[src/rtl/ptr_synch_flags.sv]
// Gray-pointer synchroniser plus occupancy/flag generator for one side of an async FIFO.
// Optional macro PTR_SYNCH_GRAY_CHK_EN adds a sticky multi-bit-change detector on the synchronised pointer.
module ptr_synch_flags #(
    parameter int ADDR_W      = 4,
    parameter int SYNC_STAGES = 2,
    parameter int MODE        = 0,
    parameter int ALMOST_TH   = 2
) (
    input  logic              clk,
    input  logic              rst,
    input  logic [ADDR_W:0]   remote_gray_i,
    input  logic [ADDR_W:0]   local_bin_i,
    output logic [ADDR_W:0]   remote_bin_o,
    output logic [ADDR_W:0]   level_o,
    output logic              flag_o,
    output logic              almost_o,
    output logic              valid_o,
    output logic              gray_err_o
);

    localparam int              PW      = ADDR_W + 1;
    localparam int              CNT_W   = $clog2(SYNC_STAGES + 1);
    localparam logic [PW-1:0]   DEPTH   = {1'b1, {ADDR_W{1'b0}}};
    localparam logic [PW-1:0]   TH      = PW'(ALMOST_TH);
    localparam logic [PW-1:0]   HI_TH   = DEPTH - TH;
    localparam logic [CNT_W-1:0] CNT_MAX = CNT_W'(SYNC_STAGES);

    function automatic logic [ADDR_W:0] gray2bin(input logic [ADDR_W:0] g);
        logic [ADDR_W:0] b;
        b[ADDR_W] = g[ADDR_W];
        for (int i = ADDR_W - 1; i >= 0; i--) begin
            b[i] = b[i+1] ^ g[i];
        end
        return b;
    endfunction

    logic [ADDR_W:0]  stage_r [SYNC_STAGES];
    logic [CNT_W-1:0] count_r;
    logic [ADDR_W:0]  raw_s;
    logic [ADDR_W:0]  level_s;

    // Synchroniser chain: stage 0 captures the remote Gray pointer.
    always_ff @(posedge clk) begin
        if (!rst) begin
            for (int k = 0; k < SYNC_STAGES; k++) begin
                stage_r[k] <= '0;
            end
        end else begin
            stage_r[0] <= remote_gray_i;
            for (int k = 1; k < SYNC_STAGES; k++) begin
                stage_r[k] <= stage_r[k-1];
            end
        end
    end

    // Warm-up counter saturating once the chain holds real samples.
    always_ff @(posedge clk) begin
        if (!rst) begin
            count_r <= '0;
        end else if (count_r != CNT_MAX) begin
            count_r <= count_r + {{(CNT_W-1){1'b0}}, 1'b1};
        end else begin
            count_r <= count_r;
        end
    end

    // Status decode; local pointer moves appear immediately so flags err on the safe side.
    always_comb begin
        remote_bin_o = gray2bin(stage_r[SYNC_STAGES-1]);
        valid_o      = (count_r == CNT_MAX);
        if (MODE == 0) begin
            raw_s = remote_bin_o - local_bin_i;
        end else begin
            raw_s = local_bin_i - remote_bin_o;
        end
        if (raw_s > DEPTH) begin
            level_s = DEPTH;
        end else begin
            level_s = raw_s;
        end
        if (!valid_o) begin
            level_o  = (MODE == 0) ? {PW{1'b0}} : DEPTH;
            flag_o   = 1'b1;
            almost_o = 1'b1;
        end else if (MODE == 0) begin
            level_o  = level_s;
            flag_o   = (level_s == {PW{1'b0}});
            almost_o = (level_s <= TH);
        end else begin
            level_o  = level_s;
            flag_o   = (level_s == DEPTH);
            almost_o = (level_s >= HI_TH);
        end
    end

`ifdef PTR_SYNCH_GRAY_CHK_EN
    function automatic logic multi_bit(input logic [ADDR_W:0] d);
        logic seen;
        logic multi;
        seen  = 1'b0;
        multi = 1'b0;
        for (int i = 0; i <= ADDR_W; i++) begin
            if (d[i] && seen) begin
                multi = 1'b1;
            end else if (d[i]) begin
                seen = 1'b1;
            end else begin
                seen = seen;
            end
        end
        return multi;
    endfunction

    logic [ADDR_W:0] prev_r;
    logic            armed_r;
    logic            gray_err_r;

    // Armed one cycle after valid so the first post-warm-up sample is not compared against reset zero.
    always_ff @(posedge clk) begin
        if (!rst) begin
            prev_r     <= '0;
            armed_r    <= 1'b0;
            gray_err_r <= 1'b0;
        end else begin
            prev_r  <= stage_r[SYNC_STAGES-1];
            armed_r <= valid_o;
            if (armed_r && multi_bit(stage_r[SYNC_STAGES-1] ^ prev_r)) begin
                gray_err_r <= 1'b1;
            end else begin
                gray_err_r <= gray_err_r;
            end
        end
    end

    assign gray_err_o = gray_err_r;
`else
    assign gray_err_o = 1'b0;
`endif

endmodule

[config.mk]
export PLATFORM = ihp-sg13g2
export DESIGN_NAME = ptr_synch_flags
export DESIGN_NICKNAME = d
export VERILOG_FILES = /design/src/rtl/ptr_synch_flags.sv
export SDC_FILE = /design/constraint.sdc
export NUM_CORES = 1
export LEC_CHECK = 0
export BUFFER_PORTS_ARGS = -buffer_cell sg13g2_buf_1
export CAP_MARGIN = 5
export CORE_AREA = 18 18 81 84
export DETAILED_ROUTE_END_ITERATION = 10
export DIE_AREA = 0 0 99 102
export PLACE_DENSITY = 0.71
export SLEW_MARGIN = 10
export SYNTH_ARGS = -nofsm -noshare
export SYNTH_HDL_FRONTEND = slang
export SYNTH_SLANG_ARGS = --single-unit
[constraint.sdc]
create_clock -name clk -period 4 [get_ports clk]
set_input_delay 0.8 -clock clk [delete_from_list [all_inputs] [get_ports clk]]
set_output_delay 0.8 -clock clk [all_outputs]
set_load 0.05 [all_outputs]
==> results of run 1 <==
## placed cells by master, fill, tap and decap left out, drive strengths merged, types with 2 or more instances in the layout
cell	synthesis	layout
and2	14	14
or3	2	2
buf	11	37
a221oi	6	6
nor2b	2	2
nor2	8	8
a21oi	7	7
inv	9	9
xnor2	15	15
tiehi	1	12
xor2	2	2
nand3	6	6
nand2	4	4
a21o	2	2
dfrbpq	12	12
a22oi	3	3
nand2b	6	6
nor3	7	7
o21ai	13	13
nor4	5	5
## Yosys cell counts, drive strengths merged, types with 3 or more instances
cell / count / area [µm²]
a21oi: 7 / 63.5
a221oi: 6 / 87.1
a22oi: 3 / 32.5
and2: 14 / 127
buf: 11 / 88.9
dfrbpq: 12 / 588
inv: 9 / 50.8
nand2: 4 / 29.0
nand2b: 6 / 54.4
nand3: 6 / 54.4
nor2: 8 / 58.1
nor3: 7 / 63.5
nor4: 5 / 54.4
o21ai: 13 / 118
xnor2: 15 / 218
## path summary, 6_finish.rpt
check / slack, ps / to / cells after the start
setup / recovery: 950 / almost_o / 8
hold / removal: 270 / stage_r[0][8]$_SDFF_PN0_ / 1
hold reg to reg: 270 / stage_r[0][8]$_SDFF_PN0_ / 1
setup reg to reg: 3360 / count_r[1]$_SDFFE_PN0P_ / 2
## power breakdown
group	internal (µW)	switching (µW)
registers	168	2.34
clock network	15.0	20.9
logic	27.3	58.5
total	211	81.8
## per-layer routing
metal / track usage [%] / vias to the layer above
Metal5: 0 / -
Metal3: 6.87 / 46
Metal4: 0.282 / 0
Metal1: - / 549
Metal2: 13.4 / 431
## per-stage QoR
step                      hold slack, ps  setup slack [ps]
after global routing                 285               811
after detailed placement             252               964
final                                270               948
after floorplan                      245              1020
after global placement               251              1010
after CTS                            271               964
## worst reg2reg max path: stages (launching register included)
cell	delay, ps
dfrbpq_1	200
nand2b_1	210
a21oi_1	100
## sequential cells by signal (all words and copies together) (netlist names)
signal and count:
stage_r 10, count_r 2
## logic make-up after synthesis
group	count (synthesis)	synth area share (%)
AOI/OAI and AO/OA	31	17.7
muxes	1	0.984
other	2	0.787
buffers and inverters	20	7.58
and+or+nand+nor	56	27.7
xor gates and xnor gates	17	13.4
DFF	12	31.9
## area by class of cell
cell class                      instances  area [µm²]  share of cell area [%]
Multi-Input combinational cell        105        1100                    52.2
Sequential cell                        12         588                    27.9
Timing Repair Buffer                   34         247                    11.7
Tie cell                               13        94.3                    4.48
Inverter                                9        50.8                    2.41
Clock buffer                            3        27.2                    1.29
==> run summary, run 1 <==
Net count, final: 190
CTS buffer count: 3
Die height: 102 µm
DR vias/cell: 5.83
Detail Route Antenna Nets: 0
Element type at the critical path start: input port
DR WL Metal3: 1340 µm
DIE AREA: 10100 µm²
Final Instance Area: 2110 µm²
Critical path required time: 3200 ps
# hold bufs at CTS: 0
# DRC: 0
Clock Skew: 1.84 ps
Worst path bufs/invs: 3
RSZ-0062 raised after global routing: false
Rows: 17
Register area share after synthesis: 31.9%
Most used DFF post-synth: dfrbpq_1
CP delay by family, top: compound AO/OA/AOI/OAI gates
Metal2 Wirelength: 1790 µm
Initial antenna violation count: 0
Clock Latency Late Sink: 160 ps
Max Slew Vio Count: 0
Synth unique cells: 27
Critical path cell sequence: buf_1 -> buf_1 -> nor2b_1 -> a221oi_1 -> a221oi_1 -> xnor2_1 -> a221oi_1 -> buf_1
Synthesized instance count: 139
Max Cap Viol: 0
Max Root-Sink Buffers: 2
CTS root buf: buf_2
Routed WL per cell: 19.2 µm
Vias in the first global route: 1008
CP Capture Type: primary output
Mean Syn Cell Area: 13.3 µm²
Worst setup path start: local_bin_i[0]
# port buffers: 24
Type of the worst setup path: in2out
Filler cells: 261
Flops & latches, synth: 12
DR vias: 1026
Cell Area, Placed: 2080 µm²
Die Wd: 99 µm
Status: finished, final reports clean
CTS tree: built
Max Clk Rate: 0.328 GHz
Hold Fails Final Rpt: 0
Post-CTS Setup Inserts: 0
Crit path max-delay cell type: nor2b_1
CTS clk-pin slew, worst paths: 60 ps
Syn. warnings: 1
Final worst-path cycle share: 76.3%
Post-Syn Area: 1840 µm²
Core area: 4010 µm²
Final Setup Violations: 0
Initial core utilization: 46.0%
Clock Sinks: 12
Max-fanout violation count: 0
First-pass GRT wire length: 5850 µm
IO Count: 26
HP Start: stage_r[0][3]$_SDFF_PN0_
DRT iter0 DRCs: 103
Total power: 293 µW
Period minus WS final: 3050 ps
DR top layer: Metal4
Total wire length: 3380 µm
Slew margin rel.: 88.1%
CP peak stage delay: 240 ps
Area Overhead vs Synth: 14.4%
GRT overflow: 0
Max IR drop VDD: 1.13 mV
GR Util All Layers: 4.97%
Worst-Margin Slew: 299 ps
Worst min path class: reg2reg
Layout cell share with drive strength beyond 1: 2.27%
PostCTS Resize Cnt: 0
Gpl congestion: 0.503
Crit-path max FO: 8
Fin cells: 176
Metal4 WL post-DR: 246 µm
Antenna Cells: 0
TAP cells: 0
Power Density: 139 nW/µm²
H-tree Lvls: 1
DP HPWL: 2870 µm
Post-layout util: 52.6%
DR pass1 iterations: 4
RR Startpoint: count_r[0]$_SDFFE_PN0P_
Leakage: 0.121 µW
Placed cell count: 173
Arrival @ worst endpoint: 2250 ps
Setup TNS: 0 ps
Largest net degree at the start of global routing: 9
Power figures use the tool's default switching activity.
==> run 2: changes to the inputs <==
clock period = 2.95 ns   (was 4 ns; I/O delays follow)
==> run 2 against run 1 <==
Net effect: via count down 1.8%; critical path depth fell by 1; flip-flop and latch count unchanged; hold slack lost 3.4 ps; register-to-register slack got worse by 1000 ps.
==> run summary, run 2 (synthesis gave the netlist of run 1 again) <==
Status: finished, final reports clean
Setup TNS: 0 ps
Max Root-Sink Buffers: 2
DP HPWL: 2900 µm
Net count, final: 190
Layout cell share with drive strength beyond 1: 2.27%
RR Startpoint: count_r[0]$_SDFFE_PN0P_
Crit path max-delay cell type: xnor2_1
Area Overhead vs Synth: 14.4%
Post-CTS Setup Inserts: 0
Total wire length: 3480 µm
Hold Fails Final Rpt: 0
PostCTS Resize Cnt: 0
GR Util All Layers: 5.10%
Most frequent cells in the layout: buf_1, xnor2_1, and2_1
Leakage: 0.124 µW
Clock Skew: 1.87 ps
Period minus WS final: 2620 ps
Max IR drop VDD: 1.44 mV
Die height: 102 µm
Largest registers: stage_r: 10 flops, count_r: 2 flops
Max Clk Rate: 0.382 GHz
Most common cell after layout, fill and taps aside: buf_1
Element type at the critical path start: flop
Filler cells: 250
Crit-path max FO: 8
Worst min path class: reg2reg
CP Capture Type: primary output
# DRC: 0
Reg with most FFs: stage_r
# port buffers: 24
Max Slew Vio Count: 0
Power Density: 189 nW/µm²
GRT overflow: 0
Antenna Cells: 0
Critical path cell sequence: xnor2_1 -> xnor2_1 -> a221oi_1 -> a221oi_1 -> xnor2_1 -> a221oi_1 -> buf_1
CTS tree: built
Die Wd: 99 µm
Clock Sinks: 12
First-pass GRT wire length: 5910 µm
Max-fanout violation count: 0
Slew margin rel.: 84.9%
Final Setup Violations: 0
CTS buffer count: 3
TAP cells: 0
Final worst-path cycle share: 88.6%
CTS root buf: buf_2
Max Cap Viol: 0
Initial antenna violation count: 0
CTS clk-pin slew, worst paths: 60 ps
# hold bufs at CTS: 0
DR vias/cell: 5.73
Worst setup path start: stage_r[0][9]$_SDFF_PN0_
Detail Route Antenna Nets: 0
Gpl congestion: 0.523
DRT iter0 DRCs: 113
CP peak stage delay: 330 ps
Core area: 4010 µm²
Largest net degree at the start of global routing: 9
Type of the worst setup path: reg2out
DIE AREA: 10100 µm²
DR vias: 1008
Critical path required time: 2360 ps
DR pass1 iterations: 4
H-tree Lvls: 1
IO Count: 26
Worst-Margin Slew: 380 ps
Arrival @ worst endpoint: 2030 ps
Routed WL per cell: 19.8 µm
Initial core utilization: 46.0%
RSZ-0062 raised after global routing: false
Rows: 17
WHS: 266 ps
Clock Latency Late Sink: 160 ps
Max reg flops: 10
Vias in the first global route: 978
HP Start: stage_r[0][4]$_SDFF_PN0_
-- run 2: report_power, final --
part,internal (µW),switching (µW)
clock,20.3,28.8
sequential,229,3.16
combinational,37.1,80.0
total,286,112
-- run 2: critical path, delay by kind of cell, from the launching register on --
kind	cells	cell delay, ps
AO/OA/AOI/OAI	3	530
flip-flops	1	220
buffers and inverters	1	240
XOR/XNOR	3	880
-- run 2: routing by layer --
layer   track usage [%]  wire length (µm)  up-vias
Metal5                0                15        -
Metal4            0.188               224        2
Metal3             6.80              1290       47
Metal2             14.2              1950      414
Metal1                -                 -      545
-- run 2: final cells by class --
class / count / area, µm² / share of cell area [%]
sequential: 12 / 588 / 27.9
clock buffer: 3 / 27.2 / 1.29
inverter: 9 / 50.8 / 2.41
tie: 13 / 94.3 / 4.48
multi-input combinational: 105 / 1100 / 52.2
timing repair buffer: 34 / 247 / 11.7
-- run 2: metrics by stage --
step | cells | setup slack (ps) | area, µm² | utilization [%] | power [µW]
6_report | 176 | 335 | 2110 | 52.6 | 398
5_1_grt | 176 | 71.5 | 2110 | 52.6 | 419
4_1_cts | 176 | 313 | 2110 | 52.6 | 400
3_5_place_dp | 173 | 490 | 2080 | 51.9 | 352
3_3_place_gp | 173 | 514 | 2080 | 51.9 | 350
2_1_floorplan | 150 | 391 | 1920 | - | 326
-- run 2: path summary, 6_finish.rpt --
path                            depth (start not counted)                  endpoint  slack, ps
worst max register to register                          2   count_r[1]$_SDFFE_PN0P_       2310
worst max-delay path                                    7                  almost_o        330
worst min register to register                          1  stage_r[0][9]$_SDFF_PN0_        270
worst min-delay path                                    1  stage_r[0][9]$_SDFF_PN0_        270
==> run 3: changes to the inputs <==
CTS_CLUSTER_DIAMETER = 50   (was default)
clock period = 3.1 ns   (was 2.95 ns; I/O delays follow)
==> run 3 against run 2 <==
Net effect: count of clock-buffer cells in the layout did not move; global-route usage grew 0.083 points; cell area is the same; via count grew 3.1%; utilization unchanged; routed wire length up 0.29%; setup slack gained 98 ps; die area is the same; sequential share of layout area unchanged; first-iteration DRC count decreased by 5.3%; flip-flop and latch count did not move; highest routed layer is now Metal4.
==> run summary, run 3 (synthesis gave the netlist of run 1 again) <==
Clk network pwr share: 12.4%
Max Root-Sink Buffers: 2
Worst-Margin Slew: 401 ps
PostCTS Resize Cnt: 0
Setup slack, reg-to-reg: 2470 ps
Leakage: 0.124 µW
Clock Skew: 1.32 ps
Combinational Power Share: 29.3%
Hold Fails Final Rpt: 0
Most common cell after layout, fill and taps aside: buf_1
Critical path required time: 2480 ps
Register share of total power: 58.2%
Element type at the critical path start: flop
WHS: 270 ps
Net count, final: 190
RR Startpoint: count_r[0]$_SDFFE_PN0P_
DIE AREA: 10100 µm²
Type of the worst setup path: reg2out
Slew margin rel.: 84.0%
Max IR drop VDD: 1.13 mV
Clock Sinks: 12
Layout cell share with drive strength beyond 1: 2.27%
GR Util All Layers: 5.18%
Worst min path class: reg2reg
Cell-internal power: 272 µW
Period minus WS final: 2670 ps
Post-CTS Setup Inserts: 0
Antenna Cells: 0
Worst setup path start: stage_r[0][9]$_SDFF_PN0_
Net Sw Frac: 28.2%
GRT overflow: 0
Max Clk Rate: 0.375 GHz
TAP cells: 0
CTS root buf: buf_2
Initial core utilization: 46.0%
Initial antenna violation count: 0
Gpl congestion: 0.489
Setup TNS: 0 ps
# port buffers: 24
Largest registers: stage_r: 10 flops, count_r: 2 flops
Die height: 102 µm
Reg with most FFs: stage_r
Rows: 17
Crit-path max FO: 8
R2R Path End: count_r[1]$_SDFFE_PN0P_
Largest net degree at the start of global routing: 9
CTS buffer count: 3
Vias in the first global route: 1032
H-tree Lvls: 1
Worst Slack Setup Final: 433 ps
Routed WL per cell: 19.8 µm
CTS tree: built
DR vias/cell: 5.90
Max-fanout violation count: 0
DR vias: 1039
Most frequent cells in the layout: buf_1, xnor2_1, and2_1
Power Density: 180 nW/µm²
Max Slew Vio Count: 0
DRT iter0 DRCs: 107
Area Overhead vs Synth: 14.4%
# hold bufs at CTS: 0
Crit path to: almost_o
Final worst-path cycle share: 86.0%
R2R depth: 2
RSZ-0062 raised after global routing: false
CP Capture Type: primary output
DP HPWL: 2930 µm
Max reg flops: 10
DR pass1 iterations: 4
Worst slack, placed: 445 ps
Die Wd: 99 µm
First-pass GRT wire length: 6060 µm
Final Setup Violations: 0
Status: finished, final reports clean
Sw power: 107 µW
Arrival @ worst endpoint: 2050 ps
IO Count: 26
Total wire length: 3490 µm
# DRC: 0
Max Cap Viol: 0
Core area: 4010 µm²
CTS clk-pin slew, worst paths: 60 ps
Detail Route Antenna Nets: 0
Clock Latency Late Sink: 160 ps
## run 3: worst min path at each step
stage          slack, ps  depth (start not counted)                        to                      from
2_1_floorplan        240                          1   count_r[0]$_SDFFE_PN0P_   count_r[1]$_SDFFE_PN0P_
3_3_place_gp         250                          1  stage_r[0][6]$_SDFF_PN0_  stage_r[0][1]$_SDFF_PN0_
3_5_place_dp         260                          1  stage_r[0][8]$_SDFF_PN0_  stage_r[0][3]$_SDFF_PN0_
4_1_cts              270                          1  stage_r[0][8]$_SDFF_PN0_  stage_r[0][3]$_SDFF_PN0_
5_1_grt              280                          1  stage_r[0][8]$_SDFF_PN0_  stage_r[0][3]$_SDFF_PN0_
6_report             270                          1  stage_r[0][8]$_SDFF_PN0_  stage_r[0][3]$_SDFF_PN0_
## run 3: stage by stage
stage / power [µW] / utilization [%] / cell area, µm² / instances
2_1_floorplan: 311 / - / 1920 / 150
3_3_place_gp: 333 / 51.9 / 2080 / 173
3_5_place_dp: 335 / 51.9 / 2080 / 173
4_1_cts: 381 / 52.6 / 2110 / 176
5_1_grt: 397 / 52.6 / 2110 / 176
6_report: 379 / 52.6 / 2110 / 176
## run 3: worst max-delay path, stage by stage (launching register included)
cell and delay, ps:
dfrbpq_1 220, xnor2_1 340, xnor2_1 330, a221oi_1 160, a221oi_1 190, xnor2_1 220
a221oi_1 200, buf_1 240
## run 3: layout make-up
cell class	instances	area (µm²)
Timing Repair Buffer	34	247
Multi-Input combinational cell	105	1100
Fill cell	245	1900
Sequential cell	12	588
Tie cell	13	94.3
Inverter	9	50.8
Clock buffer	3	27.2
## run 3: routing by layer
| layer | wire (µm) | vias to the layer above | track usage [%] | part of all wire (%) |
|---|---|---|---|---|
| Metal5 | 0 | - | 0 | 0 |
| Metal4 | 287 | 0 | 0.423 | 8.2 |
| Metal3 | 1350 | 66 | 6.69 | 39 |
| Metal2 | 1850 | 422 | 14.5 | 53 |
| Metal1 | - | 551 | - | - |
## run 3: power groups by stage
stage | logic [µW] | clock network (µW) | registers, µW
after floorplan | 87.7 | 0 | 223
after global placement | 109 | 0 | 224
after detailed placement | 111 | 0 | 224
after CTS | 111 | 48.8 | 220
after global routing | 123 | 54.0 | 221
final | 111 | 47.1 | 221
